`src/rtl/line_buffer_ctrl_pkg.sv`:
```
// Shared definitions for the line-buffer controller: FSM encoding, default
// geometry and the address-width helper.
package line_buffer_ctrl_pkg;

  typedef enum logic [1:0] {
    ST_IDLE   = 2'd0,
    ST_FILL   = 2'd1,
    ST_STREAM = 2'd2
  } lb_state_e;

  // Address width for a given edge; floor of 1 bit keeps tiny images legal.
  function automatic int lb_log2(input int n);
    return (n <= 2) ? 1 : $clog2(n);
  endfunction

  localparam int DEF_FILTER_SIZE = 3;
  localparam int DEF_IMAGE_SIZE  = 28;
  localparam int DEF_ADDR_W      = lb_log2(DEF_IMAGE_SIZE);

endpackage

```
`src/rtl/line_buffer_ctrl_wrap_counter.sv`:
```
// Modulo-MOD counter with enable, synchronous clear (clear wins) and a
// combinational flag marking the terminal count.
module wrap_counter #(
  parameter int MOD = 2,
  parameter int W   = 1
) (
  input  logic         clk_i,
  input  logic         rst_ni,
  input  logic         en_i,
  input  logic         clr_i,
  output logic [W-1:0] cnt_o,
  output logic         wrap_o
);

  localparam logic [W-1:0] LAST = W'(MOD - 1);

  logic [W-1:0] cnt_q, cnt_d;

  assign cnt_o  = cnt_q;
  assign wrap_o = (cnt_q == LAST);

  // Next count: clear, else step and wrap at the terminal value.
  always_comb begin
    cnt_d = cnt_q;
    if (clr_i)     cnt_d = '0;
    else if (en_i) cnt_d = wrap_o ? '0 : cnt_q + W'(1);
  end

  // Count register.
  always_ff @(posedge clk_i or negedge rst_ni) begin
    if (!rst_ni) cnt_q <= '0;
    else         cnt_q <= cnt_d;
  end

endmodule

```
`src/rtl/line_buffer_ctrl.sv`:
```
// Line-buffer controller: tracks pixel position in a square frame, drives the
// external line-buffer RAM addresses/clock enable and flags complete windows.
// Optional feature: define LINE_BUFFER_CTRL_LAST_CHECK_EN to enable the sticky
// in_last consistency flag on err; otherwise err is tied low.
module line_buffer_ctrl
  import line_buffer_ctrl_pkg::*;
#(
  parameter  int FILTER_SIZE = DEF_FILTER_SIZE,
  parameter  int IMAGE_SIZE  = DEF_IMAGE_SIZE,
  localparam int DEPTH       = IMAGE_SIZE - (FILTER_SIZE - 1),
  localparam int AW          = lb_log2(IMAGE_SIZE)
) (
  input  logic          clk,
  input  logic          rst_n,
  input  logic          flush,
  input  logic          in_valid,
  input  logic          in_last,
  output logic          in_ready,
  output logic          out_valid,
  input  logic          out_ready,
  output logic          lb_clk_en,
  output logic [AW-1:0] lb_wr_addr,
  output logic [AW-1:0] lb_rd_addr,
  output logic          frame_done,
  output logic          err
);

  localparam logic [AW-1:0] WIN_START     = AW'(FILTER_SIZE - 1);
  localparam logic [AW-1:0] FILL_LAST_ROW = AW'(FILTER_SIZE - 2);

  logic [AW-1:0] col, row, ptr;
  logic          col_wrap, row_wrap, ptr_wrap;
  logic          accept, frame_end, win_pos, cnt_clr;
  logic          frame_done_q;
  lb_state_e     state_q, state_d;

  // STREAM is exactly the rows at or beyond FILTER_SIZE-1, so the row half of
  // the window test comes from the state rather than a second comparator.
  assign frame_end = col_wrap && row_wrap;
  assign win_pos   = (state_q == ST_STREAM) && (col >= WIN_START);

  // Handshake is fully combinational: the live pixel completes the window.
  assign in_ready  = rst_n && (!win_pos || out_ready);
  assign accept    = in_valid && in_ready && !flush;
  assign out_valid = in_valid && win_pos && !flush;
  assign lb_clk_en = accept;

  // Frame end also clears ptr, since IMAGE_SIZE^2 need not be a DEPTH multiple.
  assign cnt_clr = flush || (accept && frame_end);

  wrap_counter #(.MOD(IMAGE_SIZE), .W(AW)) u_col (
    .clk_i (clk), .rst_ni (rst_n), .en_i (accept), .clr_i (cnt_clr),
    .cnt_o (col), .wrap_o (col_wrap)
  );

  wrap_counter #(.MOD(IMAGE_SIZE), .W(AW)) u_row (
    .clk_i (clk), .rst_ni (rst_n), .en_i (accept && col_wrap), .clr_i (cnt_clr),
    .cnt_o (row), .wrap_o (row_wrap)
  );

  wrap_counter #(.MOD(DEPTH), .W(AW)) u_ptr (
    .clk_i (clk), .rst_ni (rst_n), .en_i (accept), .clr_i (cnt_clr),
    .cnt_o (ptr), .wrap_o (ptr_wrap)
  );

  // Read one ahead of write to hide the RAM's one-cycle read latency.
  assign lb_wr_addr = ptr;
  assign lb_rd_addr = ptr_wrap ? '0 : ptr + AW'(1);

  // Next state: fill rows, stream windows, back to idle at frame end or flush.
  always_comb begin
    state_d = state_q;
    unique case (state_q)
      ST_IDLE:   if (accept) state_d = ST_FILL;
      ST_FILL:   if (accept && col_wrap && (row == FILL_LAST_ROW)) state_d = ST_STREAM;
      ST_STREAM: if (accept && frame_end) state_d = ST_IDLE;
      default:   state_d = ST_IDLE;
    endcase
    if (flush) state_d = ST_IDLE;
  end

  // State register.
  always_ff @(posedge clk or negedge rst_n) begin
    if (!rst_n) state_q <= ST_IDLE;
    else        state_q <= state_d;
  end

  // One-cycle pulse after the final pixel; accept already excludes flush.
  always_ff @(posedge clk or negedge rst_n) begin
    if (!rst_n) frame_done_q <= 1'b0;
    else        frame_done_q <= accept && frame_end;
  end

  assign frame_done = frame_done_q;

`ifdef LINE_BUFFER_CTRL_LAST_CHECK_EN
  logic err_q;

  // Sticky flag: in_last must mark exactly the final pixel; only reset clears.
  always_ff @(posedge clk or negedge rst_n) begin
    if (!rst_n)                               err_q <= 1'b0;
    else if (accept && (in_last != frame_end)) err_q <= 1'b1;
  end

  assign err = err_q;
`else
  logic unused_in_last;
  assign unused_in_last = in_last;
  assign err = 1'b0;
`endif

endmodule

```
`config.mk`:
```
export PLATFORM = asap7
export DESIGN_NAME = line_buffer_ctrl
export DESIGN_NICKNAME = d
export VERILOG_FILES = /design/src/rtl/line_buffer_ctrl_pkg.sv /design/src/rtl/line_buffer_ctrl_wrap_counter.sv /design/src/rtl/line_buffer_ctrl.sv
export SDC_FILE = /design/constraint.sdc
export NUM_CORES = 1
export LEC_CHECK = 0
export ABC_AREA = 1
export BUFFER_PORTS_ARGS = -buffer_cell BUFx3_ASAP7_75t_R
export CORE_UTILIZATION = 40
export CORNER = TC
export DETAILED_ROUTE_END_ITERATION = 8
export PLACE_DENSITY_LB_ADDON = 0.2
export SLEW_MARGIN = 15
export SYNTH_ARGS = -nofsm -noshare
export SYNTH_HDL_FRONTEND = slang
export SYNTH_SLANG_ARGS = --single-unit
export TNS_END_PERCENT = 5
```
`constraint.sdc`:
```
# times in ps, capacitances in fF
create_clock -name clk -period 300 [get_ports clk]
set_clock_uncertainty 10 [all_clocks]
set_input_delay 30 -clock clk [delete_from_list [all_inputs] [get_ports clk]]
set_output_delay 30 -clock clk [all_outputs]
set_load 0.5 [all_outputs]
```
### After elaboration in Yosys (flattened, before gate mapping)

Cells that the tools add are included.

| storage, ports and cells | value |
|---|---|
| flip-flop bits (word level) | 18 |
| bits of input ports | 6 |
| output and inout port bits | 15 |
| word-level logic and storage cells | 50 |

| cells by class | value |
|---|---|
| add/subtract/negate cells | 3 |
| order comparisons | 1 |
| equal/unequal tests | 9 |
| mux-type cells | 14 |
| reductions and logical operators | 18 |

Operator list:

| operator | count |
|---|---|
| 5-bit two-way mux | 9 |
| 5-bit by 1-bit adder with 5-bit output (second input constant) | 3 |
| 5-bit == test (second input constant) | 3 |
| 1-bit logical AND | 10 |
| 2-bit two-way mux | 4 |
| 3-bit != test (second input constant) | 2 |
| 2-bit case mux with 3 select lines | 1 |
| 5-bit by 1-bit == test with 1-bit output (second input constant) | 1 |
| 5-bit by 2-bit >= comparator with 1-bit output (second input constant) | 1 |
| 2-bit nonzero test | 2 |
| 3-bit by 2-bit != test with 1-bit output (second input constant) | 1 |
| 3-bit AND reduction | 1 |
| 2-bit by 1-bit == test with 1-bit output (second input constant) | 1 |
| 2-bit == test (second input constant) | 1 |
| 1-bit logical NOT | 2 |
| 2-bit logical NOT | 1 |
| 1-bit logical OR | 2 |

### Logic depth before layout (Yosys ltp)

Gate-level depths: netlist (run 1).

| logic depth | value |
|---|---|
| depth after elaboration | 12 |
| gate-level depth with buffers | 9 |

### Cells and area by module

From an unflattened synthesis (run 1), not the netlist that was laid out.

| unflattened totals | value |
|---|---|
| cells, all modules | 171 |
| area total of the unflattened synthesis | 21.243 um^2 |

Modules (own cells, without submodules):

| module | times used | cells an instance | area each (um^2) | seq. area each (um^2) |
|---|---|---|---|---|
| wrap_counter (u_col ...) | 2 | 35 | 4.826 | 1.895 |
| line_buffer_ctrl | 1 | 64 | 6.503 | 1.137 |
| wrap_counter (u_ptr) | 1 | 37 | 5.088 | 1.895 |

### Worst setup path before layout (run 1)

OpenSTA, ideal clock, no wires.

| timing path | value |
|---|---|
| path type | reg2reg |
| start point | register state_q[0] |
| end point | register u_col.cnt_q[4], in the netlist u_col.cnt_o[4] |
| setup time | 19.9 ps |
| arrival time | 272.7 ps |
| data required time | 270.1 ps |
| path slack | -2.6 ps |
| cell stages (with the launch flop) | 10 |
| buffers on the path | 0 |
| period minus slack after synthesis | 302.6 ps |
| path through | DFFASRHQNx1 INVx2 NOR2x2 OAI21x1 OAI21x1 OAI21x1 NAND2x2 NOR2x2 AO21x1 NOR2x2 |

| on the way | value |
|---|---|
| cells in the longest elaborated chain, start to end | 10 |

Ends and longest elaborated chain:

| item | line | text |
|---|---|---|
| start, declared | line_buffer_ctrl.sv:35 | `lb_state_e state_q, state_d;` |
| start signal, assigned | line_buffer_ctrl.sv:85 | `else state_q <= state_d;` |
| 2-bit == test (*) | line_buffer_ctrl.sv:40 | `assign win_pos = (state_q == ST_STREAM) && (col >= WIN_START);` |
| 1-bit logical AND (*) | line_buffer_ctrl.sv:40 |  |
| 1-bit logical NOT (*) | line_buffer_ctrl.sv:43 | `assign in_ready = rst_n && (!win_pos \|\| out_ready);` |
| 1-bit logical OR (*) | line_buffer_ctrl.sv:43 |  |
| 1-bit logical AND (*) | line_buffer_ctrl.sv:43 |  |
| 1-bit logical AND (*) (2 in series) | line_buffer_ctrl.sv:44 | `assign accept = in_valid && in_ready && !flush;` |
| 1-bit logical AND | line_buffer_ctrl.sv:49 | `assign cnt_clr = flush \|\| (accept && frame_end);` |
| 1-bit logical OR | line_buffer_ctrl.sv:49 |  |
| 5-bit two-way mux or 2-bit nonzero test (tied branches) | - |  |
| end signal, assigned | line_buffer_ctrl_wrap_counter.sv:32 | `else cnt_q <= cnt_d;` |
| end, declared | line_buffer_ctrl_wrap_counter.sv:17 | `logic [W-1:0] cnt_q, cnt_d;` |

Every way passes the cells marked *; elsewhere a longest branch is shown, timed or not.
A chain may end at the register's enable or synchronous reset.

### Worst setup path after layout (run 1)

| timing path | value |
|---|---|
| start point | register u_ptr.cnt_q[1], in the netlist u_ptr.cnt_o[1] |
| end point | output lb_rd_addr[3] |

| on the way | value |
|---|---|
| cells in the longest elaborated chain, start to end | 2 |

Ends and longest elaborated chain:

| item | line | text |
|---|---|---|
| start, declared | line_buffer_ctrl_wrap_counter.sv:17 |  |
| start signal, assigned | line_buffer_ctrl_wrap_counter.sv:32 |  |
| 5-bit by 1-bit adder with 5-bit output or 5-bit == test (tied branches) | line_buffer_ctrl.sv:68, line_buffer_ctrl_wrap_counter.sv:20 |  |
| 5-bit two-way mux (*) | line_buffer_ctrl.sv:68 | `assign lb_rd_addr = ptr_wrap ? '0 : ptr + AW'(1);` |
| end, declared | line_buffer_ctrl.sv:23 | `output logic [AW-1:0] lb_rd_addr,` |

Marked as above.

==> results of run 1 <==
per-layer routing:
| layer | global-route usage | share of wire | vias up |
|---|---|---|---|
| M1 | - | - | 491 |
| M2 | 0.100 | 0.38 | 650 |
| M6 | 0 | 0 | 0 |
| M3 | 0.103 | 0.51 | 37 |
| M7 | 0 | 0 | - |
| M5 | 0.0229 | 0.057 | 2 |
| M4 | 0.0159 | 0.039 | 25 |
critical path, cell delays in order (launching register included):
cell and delay, ps:
DFFASRHQNx1 74, NOR2x1 24, NAND2x1 24, NOR2x1 20, OR3x1 37, INVx1 11, BUFx3 16
cell families after synthesis:
logic type	after synthesis	synth area share
simple gates	51	0.287
xor+xnor	5	0.0466
flops	18	0.397
other cells	2	0.00509
buf+inv	27	0.0738
compound gates	26	0.191
per-stage QoR:
step                area (um^2)  power, mW
floorplan                  17.9      0.200
global placement           21.3      0.251
detailed placement         21.3      0.252
CTS                        21.8      0.286
global route               22.0      0.302
finish                     22.0      0.289
worst max path at each step:
stage	endpoint
6_report	lb_rd_addr[3]
5_1_grt	u_col.cnt_o[2]$_DFFE_PN0P_
2_1_floorplan	u_col.cnt_o[4]$_DFFE_PN0P_
3_3_place_gp	u_row.cnt_o[3]$_DFFE_PN0P_
4_1_cts	lb_rd_addr[3]
3_5_place_dp	u_ptr.cnt_o[3]$_DFFE_PN0P_
cells in the final DEF (no fill, tap or decap):
| cell | instances |
|---|---|
| NOR3x1 | 2 |
| AOI21x1 | 4 |
| OA21x2 | 3 |
| BUFx2 | 5 |
| TIEHIx1 | 18 |
| DFFASRHQNx1 | 18 |
| OAI22x1 | 3 |
| AND2x2 | 7 |
| INVx2 | 2 |
| AO31x2 | 1 |
| OAI21x1 | 9 |
| INVx1 | 23 |
| NOR2x2 | 3 |
| AOI211x1 | 3 |
| XOR2x2 | 5 |
| AO21x1 | 3 |
| BUFx3 | 29 |
| OR3x1 | 5 |
| NOR2x1 | 12 |
| AND5x1 | 2 |
| TIELOx1 | 1 |
| OR5x1 | 1 |
| OR2x2 | 1 |
| AND3x1 | 5 |
| NAND2x1 | 12 |
| NAND2x2 | 1 |
cells in the mapped netlist, drive strengths merged:
library cell | number | area [um^2]
AND5 | 2 | 0.233
BUF | 2 | 0.146
TIEHI | 1 | 0.0437
AOI21 | 4 | 0.467
OR5 | 1 | 0.117
OR2 | 1 | 0.0875
OA21 | 3 | 0.306
OAI21 | 9 | 1.05
NOR3 | 2 | 0.321
INV | 25 | 1.12
OR3 | 5 | 0.437
AO31 | 1 | 0.233
AOI211 | 3 | 0.525
AND3 | 5 | 0.437
NAND2 | 13 | 1.20
AND2 | 7 | 0.612
DFFASRHQN | 18 | 6.82
NOR2 | 15 | 1.49
TIELO | 1 | 0.0437
AO21 | 3 | 0.262
XOR2 | 5 | 0.802
OAI22 | 3 | 0.437
power breakdown:
part	switching (mW)	internal (mW)
sequential	0.0217	0.0801
clock	0.0197	0.0104
combinational	0.0700	0.0874
total	0.111	0.178
final cells by class:
type,count,area [um^2]
multi-input cells,82,9.01
tie cells,19,0.831
fillers,230,18.2
repair buffers,31,2.68
well taps,46,1.34
flip-flops and latches,18,6.82
inverters,25,1.12
clock buffers,3,0.219
what timing repair did:
action	in CTS	in global routing
setup buffers	1	3
hold buffers	2	0
pin swaps	1	1
hold endpoints to repair	19	0
setup endpoints to repair	2	9
registers in the layout (all words and copies together), names as in the netlist:
register	flops
frame_done	1
state_q	2
u_col.cnt_o	5
u_row.cnt_o	5
u_ptr.cnt_o	5
==> out/results.txt, run 1 <==
M4 wire len = 11 um
final setup violation count = 0
Critical R2R Launch = state_q[0]$_DFFE_PN0P_
Critical Path Source Type = register
crit share post-route = 0.972
slew margin rel. = 0.805
Routed WL = 282 um
sequential area share after synthesis = 0.397
Detail Placement HPWL = 239 um
Root Buffer Master = BUFx2
DR iter-0 viols = 15
Critical Path AT = 251 ps
area grow syn2layout = 28.2%
reg2reg end = u_col.cnt_o[2]$_DFFE_PN0P_
Vias/cell = 5.38
Final WS setup = 8.54 ps
Post-CTS Resized = 0
Max Cap Viol = 0
vias in the first global route = 1183
FMAX = 3430 MHz
Peak VDD IR = 0.00264 V
Pre-antenna DRT Iters = 3
Inserted Clock Buffers = 3
syn_area_per_cell = 0.133 um^2
Syn Inst Count = 129
Initial Util = 0.427
M3 WL = 145 um
max-slew violation count = 0
Via Count = 1205
Crit path required time = 260 ps
Leakage = 15.5 nW
Core ar. = 40.2 um^2
Ys Warns = 1
worst slack, placed = 7.79 ps
chip height = 8.56 um
Post-route DRC = 0
worst setup path start = u_ptr.cnt_o[1]$_DFFE_PN0P_
Std-Cell Rows = 23
clock buffer depth = 2
Antenna Nets Post-Route = 0
Port Buffers = 18
cell count of the worst reg-to-reg path = 9
M2 WL = 108 um
transition time at the pin with the least slew margin = 62.5 ps
Final TNS setup = 0 ps
post-synth cell types = 25
share of cells above drive strength 1 = 0.320
Setup crit end kind = output pin
H-Tree Level Count = 1
GRT overflow = 0
crit path kind = reg2out
largest net degree at the start of global routing = 19
Top Ports = 21
global-route wire length before repair = 482 um
Post-Syn Area = 17.2 um^2
Core Util, Final = 0.547
Fin Hold WS = 4.07 ps
Final Net Count = 186
Clock transition at path regs = 28 ps
diode count = 0
Min-Delay Path Class = in2async
GRT Util Overall = 0.0497
Final Non-Filler Cells = 224
CP max FO = 4
Placed Cells = 215
die area = 73.2 um^2
register bit total from synthesis = 18
PD cells = 13100 nW/um^2
Worst-Skew Late Latency = 44 ps
Chip Width = 8.56 um
gpl congestion = 0.472
Fin. Hold Viols = 0
Sink Count = 18
r2r setup slk = 9 ps
status = finished clean
RSZ-0062 raised after global routing = yes
routed wire length per instance = 1.26 um
CTS tree = built
Tmin final = 291 ps
(Power assumes the default switching activity.)
==> run 2: changes to the inputs <==
Settings changed: ABC_AREA 1 to unset, SYNTH_HIERARCHICAL set to 1, SYNTH_MINIMUM_KEEP_SIZE set to 0.
==> out/results.txt, run 2 <==
status = finished with violations (was finished clean)
failing checks = setup timing
Detail Placement HPWL = 269 um (was 239 um)
FMAX = 3010 MHz (was 3430 MHz)
clock buffer depth = 2 (unchanged)
area grow syn2layout = 36.1% (was 28.2%)
delay-heaviest family, CP = simple AND/OR/NAND/NOR gates (unchanged)
Final Instance Area = 25.7 um^2 (was 22.0 um^2)
Worst path max stage delay = 76 ps (was 74 ps)
Std-Cell Rows = 25 (was 23)
sw power = 0.0353 mW (was 0.111 mW)
DR iter-0 viols = 12 (was 15)
crit path kind = reg2reg (was reg2out)
commonest non-fill, non-tap cell in the layout = BUFx3 (unchanged)
final setup violation count = 18 (was 0)
Fin. Hold Viols = 0 (unchanged)
Core ar. = 45.9 um^2 (was 40.2 um^2)
FF+latch area = 6.82 um^2 (unchanged)
Pre-antenna DRT Iters = 3 (unchanged)
H-Tree Level Count = 1 (unchanged)
Initial Util = 0.412 (was 0.427)
Root Buffer Master = BUFx2 (unchanged)
max-slew violation count = 0 (unchanged)
# fillers = 274 (was 230)
GRT overflow = 0 (unchanged)
clock share of power = 0.411 (was 0.104)
area taken by multi-input logic gates = 10.2 um^2 (was 9.01 um^2)
worst path bufs/invs = 1 (was 2)
gpl congestion = 0.510 (was 0.472)
Min-Delay Path Class = in2async (unchanged)
RSZ-0062 raised after global routing = yes (unchanged)
Final WS setup = -32.0 ps (was 8.54 ps)
syn_area_per_cell = 0.132 um^2 (was 0.133 um^2)
commonest non-fill, non-tap cells in the layout = 43 x BUFx3, 24 x INVx1, 18 x DFFASRHQNx1, 18 x TIEHIx1, 15 x NOR2x1 (was 29 x BUFx3, 23 x INVx1, 18 x DFFASRHQNx1, 18 x TIEHIx1)
Inserted Clock Buffers = 3 (unchanged)
transition time at the pin with the least slew margin = 59.2 ps (was 62.5 ps)
Leakage = 23.3 nW (was 15.5 nW)
slew margin rel. = 0.815 (was 0.805)
CP cell instances = NOR2x1, AND3x1, INVx1, OR4x2, OR3x1, NAND2x2, NOR2x2, OR5x1, AOI211x1 (was NOR2x1, NAND2x1, NOR2x1, OR3x1, INVx1, BUFx3)
Switching Share = 0.330 (was 0.385)
internal power = 0.0719 mW (was 0.178 mW)
Setup crit end kind = register (was output pin)
share of cells above drive strength 1 = 0.422 (was 0.320)
Fin Hold WS = 1.38 ps (was 4.07 ps)
Core Util, Final = 0.561 (was 0.547)
Vias/cell = 5.66 (was 5.38)
Worst-Skew Late Latency = 45 ps (was 44 ps)
Crit path required time = 317 ps (was 260 ps)
die area = 78.8 um^2 (was 73.2 um^2)
Syn Inst Count = 143 (was 129)
Max Cap Viol = 0 (unchanged)
PD cells = 4160 nW/um^2 (was 13100 nW/um^2)
routed wire length per instance = 1.34 um (was 1.26 um)
Top Ports = 21 (unchanged)
Final Net Count = 211 (was 186)
Antenna Nets Post-Route = 0 (unchanged)
crit share post-route = 1.11 (was 0.972)
combinational power share = 0.203 (was 0.544)
vias in the first global route = 1416 (was 1183)
Seq pwr share = 0.386 (was 0.352)
CTS tree = built (unchanged)
global-route wire length before repair = 586 um (was 482 um)
worst slack, placed = -49.0 ps (was 7.79 ps)
Tmin final = 332 ps (was 291 ps)
Placed Cells = 246 (was 215)
Via Count = 1437 (was 1205)
Critical Path Source Type = register (unchanged)
Sink Count = 18 (unchanged)
DP Area = 24.2 um^2 (was 21.3 um^2)
Peak VDD IR = 0.00117 V (was 0.00264 V)
GRT Util Overall = 0.0568 (was 0.0497)
Routed WL = 341 um (was 282 um)
largest net degree at the start of global routing = 19 (unchanged)
Post-Syn Area = 18.9 um^2 (was 17.2 um^2)
Final TNS setup = -270 ps (was 0 ps)
CP max FO = 4 (unchanged)
Overall Power = 0.107 mW (was 0.289 mW)
slowest stage cell on the critical path = DFFASRHQNx1 (unchanged)
Final Non-Filler Cells = 254 (was 224)
Critical Path AT = 349 ps (was 251 ps)
Chip Width = 8.88 um (was 8.56 um)
Post-route DRC = 0 (unchanged)
Ys Warns = 35 (was 1)
diode count = 0 (unchanged)
Port Buffers = 18 (unchanged)
chip height = 8.88 um (was 8.56 um)
Clock transition at path regs = 32 ps (was 28 ps)
[run 2: power groups by stage]
stage | clock (mW) | sequential [mW] | combinational, mW
6_report | 0.0441 | 0.0414 | 0.0217
5_1_grt | 0.0468 | 0.0414 | 0.0228
4_1_cts | 0.0452 | 0.0414 | 0.0213
2_1_floorplan | 0 | 0.0430 | 0.0122
3_3_place_gp | 0 | 0.0430 | 0.0186
3_5_place_dp | 0 | 0.0431 | 0.0187
[run 2: what timing repair did]
action                                  CTS  global route
pin swaps                                11             4
hold buffers                              1             0
gates cloned                              0             0
endpoints found under the setup margin   18            19
endpoints found under the hold margin    18             0
setup buffers                             3             0
gates resized for setup                  14             3
[run 2: metal layers]
layer,track usage,share of wire,wire (um),up-vias
M7,0,0,0,-
M6,0,0,0,0
M5,0.0188,0.032,11,0
M4,0.0116,0.038,13,19
M3,0.123,0.54,184,45
M2,0.121,0.39,132,795
M1,-,-,-,578
[run 2: final timing paths]
check / cells after the start / startpoint / endpoint / slack (ps)
worst max-delay path: 9 / u_col/cnt_o[1]$_DFFE_PN0P_ / u_col/cnt_o[4]$_DFFE_PN0P_ / -32
worst min-delay path: 3 / rst_n / frame_done$_DFF_PN0_ / 1
worst max register to register: 9 / u_col/cnt_o[1]$_DFFE_PN0P_ / u_col/cnt_o[4]$_DFFE_PN0P_ / -32
worst min register to register: 2 / state_q[1]$_DFFE_PN0P_ / state_q[0]$_DFFE_PN0P_ / 69
max in group asynchronous: 3 / rst_n / u_row/cnt_o[1]$_DFFE_PN0P_ / 257
min in group clk: 3 / in_valid / state_q[0]$_DFFE_PN0P_ / 6
[run 2: layout make-up]
type / count / share of cell area
Tie cell: 19 / 0.0323
Inverter: 28 / 0.0510
Sequential cell: 18 / 0.265
Timing Repair Buffer: 50 / 0.183
Multi-Input combinational cell: 85 / 0.397
Tap cell: 50 / 0.0566
Clock buffer: 4 / 0.0153
[run 2: tightest hold or removal path, cell delays in order]
cell and delay [ps]:
BUFx2 14, BUFx3 16, BUFx3 34
==> run 3: changes to the inputs <==
Settings changed: BUFFER_PORTS_ARGS -buffer_cell BUFx3_ASAP7_75t_R to -buffer_cell BUFx2_ASAP7_75t_R, PLACE_DENSITY set to 0.67, PLACE_DENSITY_LB_ADDON 0.2 to unset.
==> out/results.txt, run 3 (synthesis gave the netlist of run 2 again) <==
Vias/cell = 5.66 (about the same)
GRT overflow = 0 (unchanged)
cell count of the worst reg-to-reg path = 9 (unchanged)
Inserted Clock Buffers = 3 (unchanged)
PD cells = 4220 nW/um^2 (was 4160 nW/um^2)
area grow syn2layout = 33.2% (was 36.1%)
Top Ports = 21 (unchanged)
Chip Width = 8.88 um (unchanged)
routed wire length per instance = 1.36 um (was 1.34 um)
DP Area = 24.0 um^2 (was 24.2 um^2)
failing checks = setup timing (unchanged)
commonest non-fill, non-tap cell in the layout = BUFx3 (unchanged)
commonest non-fill, non-tap cells in the layout = 30 x BUFx3, 23 x INVx1, 18 x BUFx2, 18 x DFFASRHQNx1, 18 x TIEHIx1 (was 43 x BUFx3, 24 x INVx1, 18 x DFFASRHQNx1, 18 x TIEHIx1, 15 x NOR2x1)
CP max FO = 6 (was 4)
FMAX = 2980 MHz (was 3010 MHz)
DR iter-0 viols = 44 (was 12)
Critical R2R Launch = u_col/cnt_o[4]$_DFFE_PN0P_ (was u_col/cnt_o[1]$_DFFE_PN0P_)
Overall Power = 0.106 mW (was 0.107 mW)
Final Net Count = 209 (was 211)
transition time at the pin with the least slew margin = 60.2 ps (was 59.2 ps)
GRT Util Overall = 0.0599 (was 0.0568)
H-Tree Level Count = 1 (unchanged)
Core ar. = 45.9 um^2 (unchanged)
Via Count = 1427 (was 1437)
Pre-antenna DRT Iters = 2 (was 3)
Final Instance Area = 25.2 um^2 (was 25.7 um^2)
Crit path required time = 332 ps (was 317 ps)
Min-Delay Path Class = in2async (unchanged)
crit share post-route = 1.12 (was 1.11)
global-route wire length before repair = 616 um (was 586 um)
Worst-Skew Late Latency = 46 ps (was 45 ps)
Post-route DRC = 0 (unchanged)
slew margin rel. = 0.812 (was 0.815)
Routed WL = 343 um (was 341 um)
CTS tree = built (unchanged)
Antenna Nets Post-Route = 0 (unchanged)
Leakage = 21.7 nW (was 23.3 nW)
Fin. Hold Viols = 0 (unchanged)
Detail Placement HPWL = 277 um (was 269 um)
status = finished with violations (unchanged)
reg2reg end = u_ptr/cnt_o[3]$_DFFE_PN0P_ (was u_col/cnt_o[4]$_DFFE_PN0P_)
final setup violation count = 15 (was 18)
clock buffer depth = 2 (unchanged)
crit path kind = reg2reg (unchanged)
FF+latch area = 6.82 um^2 (unchanged)
Final WS setup = -35.6 ps (was -32.0 ps)
# fillers = 243 (was 274)
Port Buffers = 18 (unchanged)
Max Cap Viol = 0 (unchanged)
largest net degree at the start of global routing = 19 (unchanged)
vias in the first global route = 1400 (was 1416)
Std-Cell Rows = 25 (unchanged)
Root Buffer Master = BUFx2 (unchanged)
area taken by multi-input logic gates = 10.2 um^2 (unchanged)
r2r setup slk = -36 ps (was -32 ps)
Critical Path AT = 367 ps (was 349 ps)
Peak VDD IR = 0.00122 V (was 0.00117 V)
Setup crit end kind = register (unchanged)
gpl congestion = 0.538 (was 0.510)
Sink Count = 18 (unchanged)
Initial Util = 0.412 (unchanged)
RSZ-0062 raised after global routing = yes (unchanged)
max-slew violation count = 0 (unchanged)
die area = 78.8 um^2 (unchanged)
Fin Hold WS = 2.27 ps (was 1.38 ps)
share of cells above drive strength 1 = 0.421 (was 0.422)
diode count = 0 (unchanged)
Clock transition at path regs = 33 ps (was 32 ps)
Tmin final = 336 ps (was 332 ps)
chip height = 8.88 um (unchanged)
Critical Path Source Type = register (unchanged)
==> run 3: cell types whose count changed in the layout (fill, tap and decap cells not counted) <==
cell and delta:
BUFx2 +14, BUFx3 -13, BUFx6f -3, INVx1 -1
INVx2 +1
==> run 3: where the power goes <==
group | total, mW | internal [mW] | switching (mW)
Sequential | 0.0412 | 0.0402 | 0.000960
Combinational | 0.0210 | 0.00924 | 0.0117
Clock | 0.0442 | 0.0215 | 0.0227
==> run 3: worst max-delay path by stage <==
stage                                 endpoint  slack [ps]  cells after the start                        from
floorplan           u_col/cnt_o[4]$_DFFE_PN0P_         -76                     10  u_col/cnt_o[0]$_DFFE_PN0P_
global placement    u_ptr/cnt_o[3]$_DFFE_PN0P_         -40                      9  u_col/cnt_o[4]$_DFFE_PN0P_
detailed placement  u_ptr/cnt_o[3]$_DFFE_PN0P_         -45                      9  u_col/cnt_o[4]$_DFFE_PN0P_
CTS                 u_row/cnt_o[4]$_DFFE_PN0P_         -33                      9  u_col/cnt_o[4]$_DFFE_PN0P_
global route        u_ptr/cnt_o[3]$_DFFE_PN0P_         -51                      9  u_col/cnt_o[4]$_DFFE_PN0P_
finish              u_ptr/cnt_o[3]$_DFFE_PN0P_         -36                      9  u_col/cnt_o[4]$_DFFE_PN0P_
==> run 3: cell type report <==
class                      instances  area share
sequential                        18       0.271
clock buffer                       4      0.0156
timing repair buffer              48       0.165
tie                               19      0.0330
tap                               50      0.0578
multi-input combinational         85       0.405
inverter                          28      0.0526
==> run 3: worst max-delay path, cell delays in order, from the launching register on <==
cell and delay, ps:
DFFASRHQNx1 74, NOR2x1 22, AND3x1 28, INVx1 8, OR4x2 42, OR3x1 38
NAND2x2 26, BUFx6f 28, AOI211x1 11, OA211x2 40
==> run 3: per-stage QoR <==
step | setup TNS, ps | util | std cells | worst slack (ps)
6_report | -285 | 0.549 | 252 | -35.6
5_1_grt | -515 | 0.549 | 252 | -50.8
4_1_cts | -285 | 0.548 | 252 | -33.4
3_5_place_dp | -395 | 0.522 | 246 | -45.2
3_3_place_gp | -368 | 0.522 | 246 | -40.1
2_1_floorplan | -539 | - | 157 | -76.0
==> run 3: what timing repair did <==
action / in CTS / in global routing
endpoints found under the setup margin: 19 / 20
gates resized for setup: 16 / 2
setup buffers: 1 / 0
pin swaps: 8 / 5
hold buffers: 1 / 0
hold endpoints to repair: 18 / 0
==> run 3: metal layers <==
metal	global-route usage	wire length, um
M7	0	0
M6	0	0
M5	0.0199	12
M4	0.0116	23
M3	0.135	186
M2	0.121	120
